**src/rtl/vdp_super_vram_prefetch.sv**
```systemverilog
// Sequential VRAM read prefetcher: streams 32-bit words from a linear address
// into a small first-word-fall-through FIFO feeding the super-res pixel stage.
module vdp_super_vram_prefetch #(
  parameter int DEPTH     = 4,
  parameter int ADDR_STEP = 2
) (
  input  logic        clk,
  input  logic        reset,
  input  logic        enable,
  input  logic        frame_start,
  input  logic [16:0] start_addr,
  input  logic        pop,
  output logic [31:0] rd_data,
  output logic        rd_valid,
  output logic        underrun,
  output logic        mem_req,
  output logic [16:0] mem_addr,
  input  logic        mem_ack,
  input  logic [31:0] mem_data,
  input  logic        mem_data_valid
);

  localparam int PW = (DEPTH > 1) ? $clog2(DEPTH) : 1;
  localparam int CW = $clog2(DEPTH + 1);

  typedef enum logic [1:0] {IDLE, REQ, WAIT, DRAIN} state_t;

  state_t      state_reg;
  logic [31:0] fifo_mem [DEPTH];
  logic [PW-1:0] wr_ptr_reg;
  logic [PW-1:0] rd_ptr_reg;
  logic [CW-1:0] count_reg;
  logic [16:0] next_addr_reg;
  logic        underrun_reg;

  logic flush;
  logic inflight;
  logic credit;
  logic push;
  logic do_pop;

  // A low enable behaves as a continuous flush, which also keeps the FSM in IDLE.
  assign flush    = frame_start | ~enable;
  assign inflight = (state_reg == WAIT) || (state_reg == DRAIN);
  assign credit   = (count_reg + CW'(inflight)) < CW'(DEPTH);
  assign push     = (state_reg == WAIT) && mem_data_valid && !flush;
  assign do_pop   = pop && (count_reg != '0) && !flush;

  assign rd_valid = (count_reg != '0);
  assign rd_data  = rd_valid ? fifo_mem[rd_ptr_reg] : 32'h0;
  assign underrun = underrun_reg;

  always_ff @(posedge clk) begin
    if (push) begin
      fifo_mem[wr_ptr_reg] <= mem_data;
    end
  end

  always_ff @(posedge clk) begin
    if (reset) begin
      wr_ptr_reg   <= '0;
      rd_ptr_reg   <= '0;
      count_reg    <= '0;
      underrun_reg <= 1'b0;
    end else if (flush) begin
      wr_ptr_reg <= '0;
      rd_ptr_reg <= '0;
      count_reg  <= '0;
      if (frame_start) begin
        underrun_reg <= 1'b0;
      end
    end else begin
      if (push) begin
        wr_ptr_reg <= wr_ptr_reg + PW'(1);
      end
      if (do_pop) begin
        rd_ptr_reg <= rd_ptr_reg + PW'(1);
      end
      if (push && !do_pop) begin
        count_reg <= count_reg + CW'(1);
      end else if (!push && do_pop) begin
        count_reg <= count_reg - CW'(1);
      end
      if (pop && (count_reg == '0)) begin
        underrun_reg <= 1'b1;
      end
    end
  end

  always_ff @(posedge clk) begin
    if (reset) begin
      state_reg     <= IDLE;
      mem_req       <= 1'b0;
      mem_addr      <= '0;
      next_addr_reg <= '0;
    end else begin
      if (frame_start) begin
        next_addr_reg <= start_addr;
      end
      case (state_reg)
        IDLE: begin
          if (!flush && credit) begin
            state_reg <= REQ;
            mem_req   <= 1'b1;
            mem_addr  <= next_addr_reg;
          end
        end
        REQ: begin
          if (mem_ack) begin
            mem_req   <= 1'b0;
            state_reg <= flush ? DRAIN : WAIT;
            if (!frame_start) begin
              next_addr_reg <= next_addr_reg + 17'(ADDR_STEP);
            end
          end else if (flush) begin
            mem_req   <= 1'b0;
            state_reg <= IDLE;
          end
        end
        WAIT: begin
          // Data arriving in the flush cycle is simply dropped; DRAIN would never see it.
          if (mem_data_valid) begin
            state_reg <= IDLE;
          end else if (flush) begin
            state_reg <= DRAIN;
          end
        end
        DRAIN: begin
          if (mem_data_valid) begin
            state_reg <= IDLE;
          end
        end
        default: state_reg <= IDLE;
      endcase
    end
  end

endmodule

```
**config.mk**
```make
export PLATFORM = asap7
export DESIGN_NAME = vdp_super_vram_prefetch
export DESIGN_NICKNAME = d
export VERILOG_FILES = /design/src/rtl/vdp_super_vram_prefetch.sv
export SDC_FILE = /design/constraint.sdc
export NUM_CORES = 1
export LEC_CHECK = 0
export BUFFER_PORTS_ARGS = -buffer_cell BUFx2_ASAP7_75t_R
export CORE_MARGIN = 1
export CORE_UTILIZATION = 35
export CORNER = BC
export CTS_BUF_LIST = BUFx4_ASAP7_75t_R BUFx8_ASAP7_75t_R BUFx16f_ASAP7_75t_R
export DETAILED_ROUTE_END_ITERATION = 7
export PLACE_DENSITY = 0.56
export SETUP_SLACK_MARGIN = 20.0
export SLEW_MARGIN = 20
export SYNTH_ARGS = -nofsm -noshare
export SYNTH_HDL_FRONTEND = slang
export SYNTH_SLANG_ARGS = --single-unit
```
**constraint.sdc**
```tcl
# times in ps, capacitances in fF
create_clock -name clk -period 190 [get_ports clk]
set_input_delay 9.5 -clock clk [delete_from_list [all_inputs] [get_ports clk]]
set_output_delay 9.5 -clock clk [all_outputs]
set_load 1 [all_outputs]
```
==> results of run 1 <==
## worst max path at each step
stage / end / start
finish: rd_data[28] / flop
global placement: next_addr_reg[16]$_SDFF_PP0_ / next_addr_reg[3]$_SDFF_PP0_
global route: rd_data[20] / flop
detailed placement: next_addr_reg[16]$_SDFF_PP0_ / next_addr_reg[4]$_SDFF_PP0_
CTS: rd_data[21] / flop
floorplan: next_addr_reg[9]$_SDFF_PP0_ / next_addr_reg[1]$_SDFF_PP0_
## kinds of logic (layout without fill, tap and decap cells)
family / after synthesis / in the layout / share of synthesized area [%]
compound gates: 306 / 306 / 26.4
xor+xnor: 10 / 10 / 1.36
buf+inv: 181 / 626 / 8.91
flops: 175 / 175 / 42.8
simple gates: 275 / 275 / 20.6
## what timing repair did
| item | 4_1_cts | 5_1_grt |
|---|---|---|
| cloned | 32 | 4 |
| setup buffers | 27 | 1 |
| pin swaps | 46 | 25 |
| hold buffers | 253 | 11 |
| setup endpoints to repair | 176 | 190 |
| gates resized for setup | 229 | 51 |
| endpoints found under the hold margin | 161 | 7 |
## through the flow
step           utilization [%]  total power [mW]  TNS, ps
5_1_grt                   52.4              4.37    -2494
6_report                  52.4              4.26    -2198
2_1_floorplan                -              2.35    -30.1
3_5_place_dp              38.6              2.46    -9.15
4_1_cts                   51.3              4.25    -1986
3_3_place_gp              38.6              2.46    -6.35
## final cells by class
class	instances	share of cell area, %
multi-input cells	591	36.2
flip-flops and latches	175	28.8
repair buffers	483	25.8
clock buffers	20	3.33
inverters	111	2.77
well taps	136	2.24
clock inverters	12	0.905
## cells in the final DEF, fill, tap and decap left out, types with 4 or more instances in the layout
cell type / count
AND4x1: 5
BUFx2: 353
NAND2x1: 69
BUFx16f: 17
DFFHQNx1: 170
OA211x2: 87
INVx1: 109
OR2x2: 6
OR5x1: 5
OAI21x1: 5
OA21x2: 44
OR3x1: 12
AND3x1: 10
BUFx3: 52
BUFx12f: 36
AOI21x1: 6
DFFHQNx2: 4
AND4x2: 5
BUFx4f: 5
AO21x1: 152
NOR2x2: 99
BUFx6f: 36
AND2x2: 13
INVx5: 4
OR4x1: 7
NOR2x1: 37
XNOR2x2: 8
## where the power goes
part	internal, mW	switching, mW
combinational	0.561	0.284
sequential	1.64	0.147
clock	0.964	0.662
total	3.17	1.09
## per-layer routing
metal | vias to the layer above | share of wire, % | global-route usage [%]
M7 | - | 0 | 0
M6 | 0 | 0.033 | 0
M5 | 2 | 2.9 | 2.25
M4 | 83 | 6.1 | 1.92
M3 | 400 | 51 | 18.9
M2 | 5404 | 40 | 19.6
M1 | 4021 | - | -
## critical path, cell delays in order (launching register included)
cell and delay, ps:
DFFHQNx3 53, BUFx3 18, BUFx12f 14, NAND2x1 7, OA211x2 26, OA21x2 18
BUFx2 14
==> summary.txt, run 1 <==
Die
  • IO Pins: 108
  • Die extent in x: 20.5 um
  • Die area: between 400 and 500 um^2
  • Core ar.: 338 um^2
  • Chip height: 20.5 um
  • Core Rows: 68
  • Starting Density: between 30% and 40%

Global route
  • Overflow after GRT: 0
  • Number of global-route vias before repair: 9,381
  • Total GRT Usage: 8.81%
  • Largest net degree at the start of global routing: 33
  • First-pass GRT wire length: ~4700 um

Clocking
  • Worst skew pair latency: 81 ps
  • Clock slew at reported path FFs: 14 ps
  • Num CTS Buffers: 17
  • Longest Clk Path Bufs: 2
  • Htree depth: 4
  • Clk root buf: BUFx4
  • CTS tree: done
  • CTS Sinks: around 180

Logic synthesis
  • Synth unique cells: 33
  • Synth Net Count: 1,003
  • Synth top area share: between 40% and 50%
  • Top-count cell post-synth: DFFHQNx1
  • Ys flop type: DFFHQNx1
  • Commonest cells in the netlist: DFFHQNx1, AO21x1, NOR2x1
  • #FFs+latches synth: 175
  • Syn_area_per_cell: 0.126 um^2
  • Asr flop ratio synth: 0%
  • Synth area leader: DFFHQNx1
  • Yosys warns: 1
  • Synth top area cells: DFFHQNx1, AO21x1, NOR2x1
  • Synthesized cell area: 119 um^2
  • Post-synthesis sequential area ratio: 42.8%
  • Syn Inst Count: around 950

Timing
  • Final hold slack: roughly 2.2 ps
  • Setup ws final: -59.6 ps
  • Fin crit share: 131%
  • Max_slew headroom: 74.1%
  • Setup violations, final: 94
  • Final Max Tran Viols: 0
  • Worst slew pin tran: approximately 83 ps
  • Final Hold Viols: 0
  • Final min period: 250 ps
  • Final Skew: 7.24 ps
  • Fmax: 4.01 GHz
  • RSZ-0062 raised after global routing: true

Final layout
  • Area Overhead vs Synth: 48.6%
  • Area of the multi-input gates: 64.1 um^2
  • Inserted Diodes: 0
  • Nets: between 1,000 and 1,500
  • Max reg flops: 128
  • FILL cells: between 1,500 and 2,000
  • Non-filler cells, final: 1,528
  • Final instance area: 177 um^2
  • Share of layout cells above drive strength 1: 57.2%
  • Register Area: 51.1 um^2

Setup path
  • FF-to-FF Start: state_reg[1]$_SDFFE_PP0P_
  • R2r setup slk: -12 ps
  • Worst reg2reg path depth: 8
  • Critical Path RT: 181 ps
  • CP Launch Type: flop
  • Crit. End Element: primary output
  • CP Class: flop to primary output
  • Reg-to-Reg End: fifo_mem[2][15]$_DFFE_PP_
  • WP data arrival: 240 ps
  • CP max FO: 21

Place
  • DP Worst Slack: -4.38 ps
  • RePlAce Congestion: about 0.52
  • PortBufs: between 100 and 150
  • Placed cell count: 1,168
  • Area after DPL: around 130 um^2
  • HPWL after DPL: 1580 um

Detailed routing
  • Mean routed wirelength per cell: 1.97 um
  • Vias per inst: 6.49
  • M2 wire length: 1210 um
  • Routed Antenna Nets: 0
  • DR WL M4: 184 um
  • DRC: 0
  • Starting DRT DRC Count: approximately 270
  • Pre-antenna DRT Iters: 4
  • M3 routed WL: 1530 um
  • DR vias: 9,910
  • DRT Wirelength: between 3000 and 4000 um

Run
  • MaxCap Viol Count: 0

Power
  • Pwr per Cell Area: 24,100 mW/mm^2
  • Max rail drop VDD: 10.5 mV
  • Leak: 137 nW

Worst hold path
  • Worst hold path class: input pin to flop
  • Hold_sp: mem_data_valid
  • Hold Crit Depth: 6
  • WHS Endpoint: wr_ptr_reg[0]$_SDFFE_PP0P_

Status
  • Failing checks: setup timing
  • Status: finished, violations left
(Power assumes the default switching activity.)
==> run 2, diff against run 1 <==
--- a/config.mk
+++ b/config.mk
@@ -12,7 +12,6 @@
 export CTS_BUF_LIST = BUFx4_ASAP7_75t_R BUFx8_ASAP7_75t_R BUFx16f_ASAP7_75t_R
 export DETAILED_ROUTE_END_ITERATION = 7
 export PLACE_DENSITY = 0.56
-export SETUP_SLACK_MARGIN = 20.0
 export SLEW_MARGIN = 20
 export SYNTH_ARGS = -nofsm -noshare
 export SYNTH_HDL_FRONTEND = slang
==> summary.txt, run 2 (synthesis gave the netlist of run 1 again) <==
Final layout
  • Final instance area: 159 um^2 (was 177 um^2)
  • Inserted Diodes: 0 (unchanged)
  • FILL cells: 1,753 (was 1,733)
  • Max reg flops: 128 (unchanged)
  • Area Overhead vs Synth: 33.4% (was 48.6%)
  • Share of layout cells above drive strength 1: 47.5% (was 57.2%)
  • Nets: 1,385 (was 1,435)
  • Commonest non-fill, non-tap cell in the layout: BUFx2 (unchanged)
  • Most frequent cells in the layout: BUFx2, DFFHQNx1, AO21x1 (unchanged)
  • Non-filler cells, final: 1,478 (was 1,528)

Timing
  • Worst slew pin tran: 82.1 ps (was 82.9 ps)
  • Final Max Tran Viols: 0 (unchanged)
  • Setup ws final: -60.1 ps (was -59.6 ps)
  • Max_slew headroom: 74.3% (was 74.1%)
  • Final hold slack: -0.659 ps (was 2.22 ps)
  • Fin crit share: 132% (was 131%)
  • Setup violations, final: 37 (was 94)
  • Final min period: 250 ps (about the same)
  • Final Hold Viols: 1 (was 0)
  • Setup total negative slack: -1828 ps (was -2198 ps)
  • Final Skew: 6.43 ps (was 7.24 ps)
  • Fmax: 4.00 GHz (was 4.01 GHz)
  • RSZ-0062 raised after global routing: true (unchanged)

Detailed routing
  • DRT Wirelength: 2550 um (was 3020 um)
  • Routed Antenna Nets: 0 (unchanged)
  • DR WL M4: 153 um (was 184 um)
  • M2 wire length: 1130 um (was 1210 um)
  • DRC: 0 (unchanged)
  • DR vias: 9,294 (was 9,910)
  • Pre-antenna DRT Iters: 4 (unchanged)
  • Highest signal layer in the routed design: M5 (was M6)
  • M3 routed WL: 1190 um (was 1530 um)
  • Vias per inst: 6.29 (was 6.49)
  • Starting DRT DRC Count: 199 (was 271)
  • Mean routed wirelength per cell: 1.73 um (was 1.97 um)

Place
  • RePlAce Congestion: 0.528 (was 0.517)
  • DP Worst Slack: -4.65 ps (was -4.38 ps)
  • Placed cell count: 1,172 (was 1,168)
  • HPWL after DPL: 1630 um (was 1580 um)
  • PortBufs: 107 (unchanged)
  • Area after DPL: 131 um^2 (about the same)

Setup path
  • Worst setup path endpoint: rd_data[7] (was rd_data[28])
  • CP max FO: 33 (was 21)
  • WP data arrival: 241 ps (was 240 ps)
  • Worst reg2reg path depth: 6 (was 8)
  • CP Launch Type: flop (unchanged)
  • FF-to-FF Start: next_addr_reg[3]$_SDFF_PP0_ (was state_reg[1]$_SDFFE_PP0P_)
  • Crit. End Element: primary output (unchanged)
  • Critical Path RT: 181 ps (about the same)
  • R2r setup slk: -9 ps (was -12 ps)
  • CP Class: flop to primary output (unchanged)
  • Reg-to-Reg End: next_addr_reg[16]$_SDFF_PP0_ (was fifo_mem[2][15]$_DFFE_PP_)

Die
  • Chip height: 20.5 um (unchanged)
  • Die area: 419 um^2 (unchanged)
  • IO Pins: 108 (unchanged)
  • Core Rows: 68 (unchanged)
  • Die extent in x: 20.5 um (unchanged)
  • Starting Density: 35.3% (unchanged)
  • Core ar.: 338 um^2 (unchanged)

Clocking
  • Clk root buf: BUFx4 (unchanged)
  • Worst skew pair latency: 79 ps (was 81 ps)
  • Clock slew at reported path FFs: 14 ps (about the same)
  • CTS tree: done (unchanged)
  • Htree depth: 4 (unchanged)
  • CTS Sinks: 175 (unchanged)
  • Longest Clk Path Bufs: 2 (unchanged)
  • Num CTS Buffers: 17 (unchanged)

Status
  • Status: finished, violations left (unchanged)
  • Failing checks: hold timing, setup timing (was setup timing)

Global route
  • Total GRT Usage: 7.54% (was 8.81%)
  • Number of global-route vias before repair: 8,846 (was 9,381)
  • First-pass GRT wire length: 4070 um (was 4650 um)
  • Overflow after GRT: 0 (unchanged)
  • Largest net degree at the start of global routing: 38 (was 33)

Worst hold path
  • Hold Crit Depth: 5 (was 6)
  • Worst hold path class: input pin to flop (unchanged)

Power
  • Sequential share of power: 42.5% (was 42.0%)
  • Internal Power: 3.14 mW (was 3.17 mW)
  • Max rail drop VDD: 10.0 mV (was 10.5 mV)
  • Net Sw Frac: 24.0% (was 25.7%)
  • Net Sw Power: 0.993 mW (was 1.09 mW)
  • Clock share of power: 38.5% (was 38.1%)
  • Leak: 109 nW (was 137 nW)
  • Pwr per Cell Area: 26,000 mW/mm^2 (was 24,100 mW/mm^2)
  • Logic pwr share: 19.0% (was 19.8%)

Run
  • MaxCap Viol Count: 0 (unchanged)
## run 2: changes by cell type in the layout (fill, tap and decap cells not counted), moves of 3 or more
cell / change
BUFx12f: -34
BUFx2: +12
BUFx3: -12
BUFx4: +3
BUFx4f: -4
BUFx6f: -14
INVx6: -3
NAND2x1: +3
NAND2x2: -3
NOR2x1: +99
NOR2x2: -99
## run 2: how the worst min path moves through the flow
stage                        start                            to  slack, ps
CTS                 start_addr[16]  next_addr_reg[16]$_SDFF_PP0_        -27
global route                enable    wr_ptr_reg[0]$_SDFFE_PP0P_        0.5
detailed placement  start_addr[12]  next_addr_reg[12]$_SDFF_PP0_         27
finish                      enable    wr_ptr_reg[0]$_SDFFE_PP0P_       -0.7
global placement    start_addr[12]  next_addr_reg[12]$_SDFF_PP0_         26
floorplan           start_addr[12]  next_addr_reg[12]$_SDFF_PP0_         12
## run 2: power by group through the flow
| stage | Sequential (mW) | Clock (mW) | Combinational, mW |
|---|---|---|---|
| 2_1_floorplan | 1.80 | 0 | 0.555 |
| 3_3_place_gp | 1.81 | 0 | 0.660 |
| 3_5_place_dp | 1.80 | 0 | 0.662 |
| 4_1_cts | 1.76 | 1.61 | 0.777 |
| 5_1_grt | 1.77 | 1.66 | 0.826 |
| 6_report | 1.76 | 1.59 | 0.786 |
## run 2: metal layers
layer / vias to the layer above / track usage (%)
M1: 3921 / -
M2: 4974 / 17.9
M3: 327 / 14.8
M4: 72 / 1.99
M5: 0 / 2.10
M6: 0 / 0
M7: - / 0
## run 2: repair_timing
action,CTS,global route
cloned,1,1
endpoints found under the setup margin,37,41
endpoints found under the hold margin,158,11
pin swaps,5,3
hold buffers,245,16
setup buffers,7,4
resized for setup,23,6
## run 2: layout make-up
cell class | instances | area (um^2) | share of cell area (%)
multi-input cells | 591 | 57.9 | 36.3
flip-flops and latches | 175 | 51.1 | 32.1
repair buffers | 433 | 34.5 | 21.7
clock buffers | 24 | 6.31 | 3.96
inverters | 111 | 4.87 | 3.06
well taps | 136 | 3.97 | 2.49
clock inverters | 8 | 0.642 | 0.403
## run 2: metrics by stage
step	power (mW)	util, %
after detailed placement	2.47	38.7
after global routing	4.25	47.1
after global placement	2.47	38.7
after floorplan	2.35	-
after CTS	4.15	46.5
final	4.14	47.1
## run 2: critical path: stages (launching register included)
cell      delay (ps)
DFFHQNx3          59
BUFx10            28
OA211x2           31
OA21x2            17
BUFx2             13
==> run 3, diff against run 2 <==
--- a/config.mk
+++ b/config.mk
@@ -5,6 +5,7 @@
 export SDC_FILE = /design/constraint.sdc
 export NUM_CORES = 1
 export LEC_CHECK = 0
+export ABC_AREA = 1
 export BUFFER_PORTS_ARGS = -buffer_cell BUFx2_ASAP7_75t_R
 export CORE_MARGIN = 1
 export CORE_UTILIZATION = 35
==> summary.txt, run 3 <==
Logic synthesis
  • Simple-gate share of the synthesized area: 18.4% (was 20.6%)
  • Asr flop ratio synth: 0% (unchanged)
  • Adder-cell share of the synthesized area: 0% (unchanged)
  • Largest family of logic cells by synthesized area: compound AO/OA/AOI/OAI gates (unchanged)
  • #FFs+latches synth: 175 (unchanged)
  • Synth top area cells: DFFHQNx1, AO21x1, NOR2x1 (unchanged)
  • Yosys warns: 1 (unchanged)
  • Synth Net Count: 980 (was 1,003)
  • Synth top area share: 42.3% (was 42.8%)
  • Commonest cells in the netlist: AO21x1, DFFHQNx1, NOR2x1 (was DFFHQNx1, AO21x1, NOR2x1)
  • Syn_area_per_cell: 0.131 um^2 (was 0.126 um^2)
  • Ys flop type: DFFHQNx1 (unchanged)
  • Post-synthesis compound-gate area fraction: 31.1% (was 26.4%)
  • Post-synthesis sequential area ratio: 42.3% (was 42.8%)
  • Syn Inst Count: 924 (was 947)
  • Synth area leader: DFFHQNx1 (unchanged)
  • Synthesized cell area: 121 um^2 (was 119 um^2)
  • Synth unique cells: 29 (was 33)
  • Post-synthesis xor/xnor area fraction: 0.664% (was 1.36%)
  • Top-count cell post-synth: AO21x1 (was DFFHQNx1)

Timing
  • RSZ-0062 raised after global routing: true (unchanged)
  • Max_slew headroom: 73.3% (was 74.3%)
  • Final Max Tran Viols: 0 (unchanged)
  • Setup total negative slack: -2333 ps (was -1828 ps)
  • Final Skew: 8.87 ps (was 6.43 ps)
  • Final min period: 243 ps (was 250 ps)
  • Fin crit share: 128% (was 132%)
  • Setup violations, final: 96 (was 37)
  • Final Hold Viols: 0 (was 1)
  • Fmax: 4.11 GHz (was 4.00 GHz)
  • Setup ws final: -53.1 ps (was -60.1 ps)
  • Worst slew pin tran: 85.3 ps (was 82.1 ps)
  • Final hold slack: 0.265 ps (was -0.659 ps)

Final layout
  • Area of the multi-input gates: 63.8 um^2 (was 57.9 um^2)
  • Most frequent cells in the layout: BUFx2, AO21x1, DFFHQNx1 (was BUFx2, DFFHQNx1, AO21x1)
  • FILL cells: 1,714 (was 1,753)
  • Register Area: 51.1 um^2 (about the same)
  • Nets: 1,404 (was 1,385)
  • Inserted Diodes: 0 (unchanged)
  • Area Overhead vs Synth: 40.5% (was 33.4%)
  • Non-filler cells, final: 1,496 (was 1,478)
  • Commonest non-fill, non-tap cell in the layout: BUFx2 (unchanged)
  • Final instance area: 170 um^2 (was 159 um^2)
  • Max reg flops: 128 (unchanged)
  • Share of layout cells above drive strength 1: 49.8% (was 47.5%)

Setup path
  • Stages on worst setup path: 6 (was 4)
  • Crit-path slowest cell: DFFHQNx1 (was DFFHQNx3)
  • Max stage delay on crit path: 39 ps (was 59 ps)
  • Worst-path cell chain: INVx1, BUFx6f, AO21x1, AO21x1, AOI21x1, BUFx3 (was BUFx10, OA211x2, OA21x2, BUFx2)
  • Worst reg2reg path depth: 10 (was 6)
  • Crit. End Element: primary output (unchanged)
  • CP bufs+invs: 3 (was 2)
  • R2r setup slk: -20 ps (was -9 ps)
  • CP max FO: 32 (was 33)
  • Critical Path RT: 181 ps (about the same)
  • CP Class: flop to primary output (unchanged)
  • WP data arrival: 234 ps (was 241 ps)
  • Reg-to-Reg End: fifo_mem[2][2]$_DFFE_PP_ (was next_addr_reg[16]$_SDFF_PP0_)
  • Largest delay share family, worst path: compound AO/OA/AOI/OAI gates (was flip-flops)
  • Worst setup path endpoint: rd_data[8] (was rd_data[7])
  • CP Launch Type: flop (unchanged)
  • Most used cell, CP: AO21x1
  • FF-to-FF Start: state_reg[1]$_SDFFE_PP0P_ (was next_addr_reg[3]$_SDFF_PP0_)

Clocking
  • CTS Sinks: 175 (unchanged)
  • Htree depth: 4 (unchanged)
  • Worst skew pair latency: 83 ps (was 79 ps)
  • Clk root buf: BUFx4 (unchanged)
  • CTS tree: done (unchanged)
  • Clock slew at reported path FFs: 13 ps (was 14 ps)
  • Num CTS Buffers: 17 (unchanged)
  • Longest Clk Path Bufs: 2 (unchanged)

Die
  • Chip height: 20.6 um (was 20.5 um)
  • Core Rows: 68 (unchanged)
  • Die area: 423 um^2 (was 419 um^2)
  • Starting Density: 35.5% (was 35.3%)
  • Core ar.: 340 um^2 (was 338 um^2)
  • IO Pins: 108 (unchanged)
  • Die extent in x: 20.6 um (was 20.5 um)

Detailed routing
  • DRT Wirelength: 2900 um (was 2550 um)
  • DR vias: 9,624 (was 9,294)
  • Routed Antenna Nets: 0 (unchanged)
  • Starting DRT DRC Count: 149 (was 199)
  • Mean routed wirelength per cell: 1.94 um (was 1.73 um)
  • Vias per inst: 6.43 (was 6.29)
  • Pre-antenna DRT Iters: 3 (was 4)
  • DRC: 0 (unchanged)

Status
  • Failing checks: setup timing (was hold timing, setup timing)
  • Status: finished, violations left (unchanged)

Global route
  • Grt M3 use: 15.4% (was 14.8%)
  • Overflow after GRT: 0 (unchanged)
  • First-pass GRT wire length: 4320 um (was 4070 um)
  • Largest net degree at the start of global routing: 33 (was 38)
  • M4 Usage GRT: 1.76% (was 1.99%)
  • Grt M2 use: 18.7% (was 17.9%)
  • Number of global-route vias before repair: 8,831 (was 8,846)
  • Total GRT Usage: 7.82% (was 7.54%)
  • Busiest grt layer: M2 (unchanged)

Place
  • PortBufs: 107 (unchanged)
  • HPWL after DPL: 1650 um (was 1630 um)
  • Placed cell count: 1,153 (was 1,172)
  • DP Worst Slack: -0.531 ps (was -4.65 ps)
  • Area after DPL: 131 um^2 (about the same)
  • RePlAce Congestion: 0.517 (was 0.528)

Power
  • Leak: 120 nW (was 109 nW)
  • Pwr per Cell Area: 25,100 mW/mm^2 (was 26,000 mW/mm^2)
  • Max rail drop VDD: 9.74 mV (was 10.0 mV)

Worst hold path
  • Worst hold path class: input pin to flop (unchanged)

Run
  • MaxCap Viol Count: 0 (unchanged)
## run 3: changes by cell type in the layout (fill, tap and decap cells not counted), moves of 13 or more
cell | before | now
OA211x2 | 87 | 1
INVx1 | 110 | 50
NOR2x2 | 0 | 48
NOR2x1 | 136 | 118
AOI21x1 | 6 | 56
BUFx12f | 2 | 15
BUFx3 | 40 | 65
BUFx2 | 365 | 349
AO21x1 | 152 | 218
AO21x2 | 0 | 56
NAND2x1 | 72 | 25
## run 3: kinds of logic (layout without fill, tap and decap cells)
logic type,count (synthesis),after routing
flip-flops,175,175
XOR/XNOR,5,5
AO/OA/AOI/OAI,388,388
AND/OR/NAND/NOR,238,238
buffers and inverters,118,554
## run 3: what timing repair did
| action | CTS | global route |
|---|---|---|
| pin swaps | 7 | 29 |
| hold endpoints to repair | 175 | 25 |
| resized for setup | 57 | 119 |
| setup buffers | 5 | 15 |
| setup endpoints to repair | 71 | 104 |
| hold buffers | 242 | 30 |
| gates cloned | 5 | 17 |
## run 3: metal layers
metal	wire length [um]	up-vias
M7	0	-
M6	0	0
M5	73	0
M4	187	72
M3	1410	398
M2	1220	5212
M1	-	3942
## run 3: per-stage QoR
step	power, mW	utilization [%]
2_1_floorplan	2.34	-
3_3_place_gp	2.46	38.6
3_5_place_dp	2.46	38.6
4_1_cts	4.21	46.7
5_1_grt	4.36	49.9
6_report	4.25	49.9
## run 3: worst min path at each step
| stage | from | endpoint | slack (ps) | cells after the start |
|---|---|---|---|---|
| final | pop | count_reg[0]$_SDFFE_PP0P_ | 0.3 | 7 |
| after global placement | start_addr[0] | next_addr_reg[0]$_SDFFE_PP0P_ | 26 | 2 |
| after floorplan | start_addr[4] | next_addr_reg[4]$_SDFF_PP0_ | 12 | 2 |
| after CTS | frame_start | next_addr_reg[4]$_SDFF_PP0_ | -39 | 4 |
| after global routing | pop | count_reg[0]$_SDFFE_PP0P_ | -0.5 | 7 |
| after detailed placement | start_addr[0] | next_addr_reg[0]$_SDFFE_PP0P_ | 26 | 2 |
## run 3: final cells by class
cell class / count / share of cell area (%)
clock inverters: 6 / 0.309
well taps: 136 / 2.34
multi-input cells: 631 / 37.6
clock buffers: 25 / 3.95
flip-flops and latches: 175 / 30.1
repair buffers: 468 / 24.2
inverters: 55 / 1.50
## run 3: report_power, final
group | total [mW] | internal (mW) | switching, mW | leakage [nW]
combinational | 0.848 | 0.534 | 0.314 | 89.3
sequential | 1.74 | 1.63 | 0.114 | 24.0
clock | 1.66 | 1.05 | 0.612 | 7.02
total | 4.25 | 3.21 | 1.04 | 120
## run 3: tightest hold or removal path: stages
cell and delay (ps):
BUFx2 10, BUFx2 13, NAND3x1 10, NOR2x2 12, XOR2x2 19, XOR2x2 16
NOR2x1 6
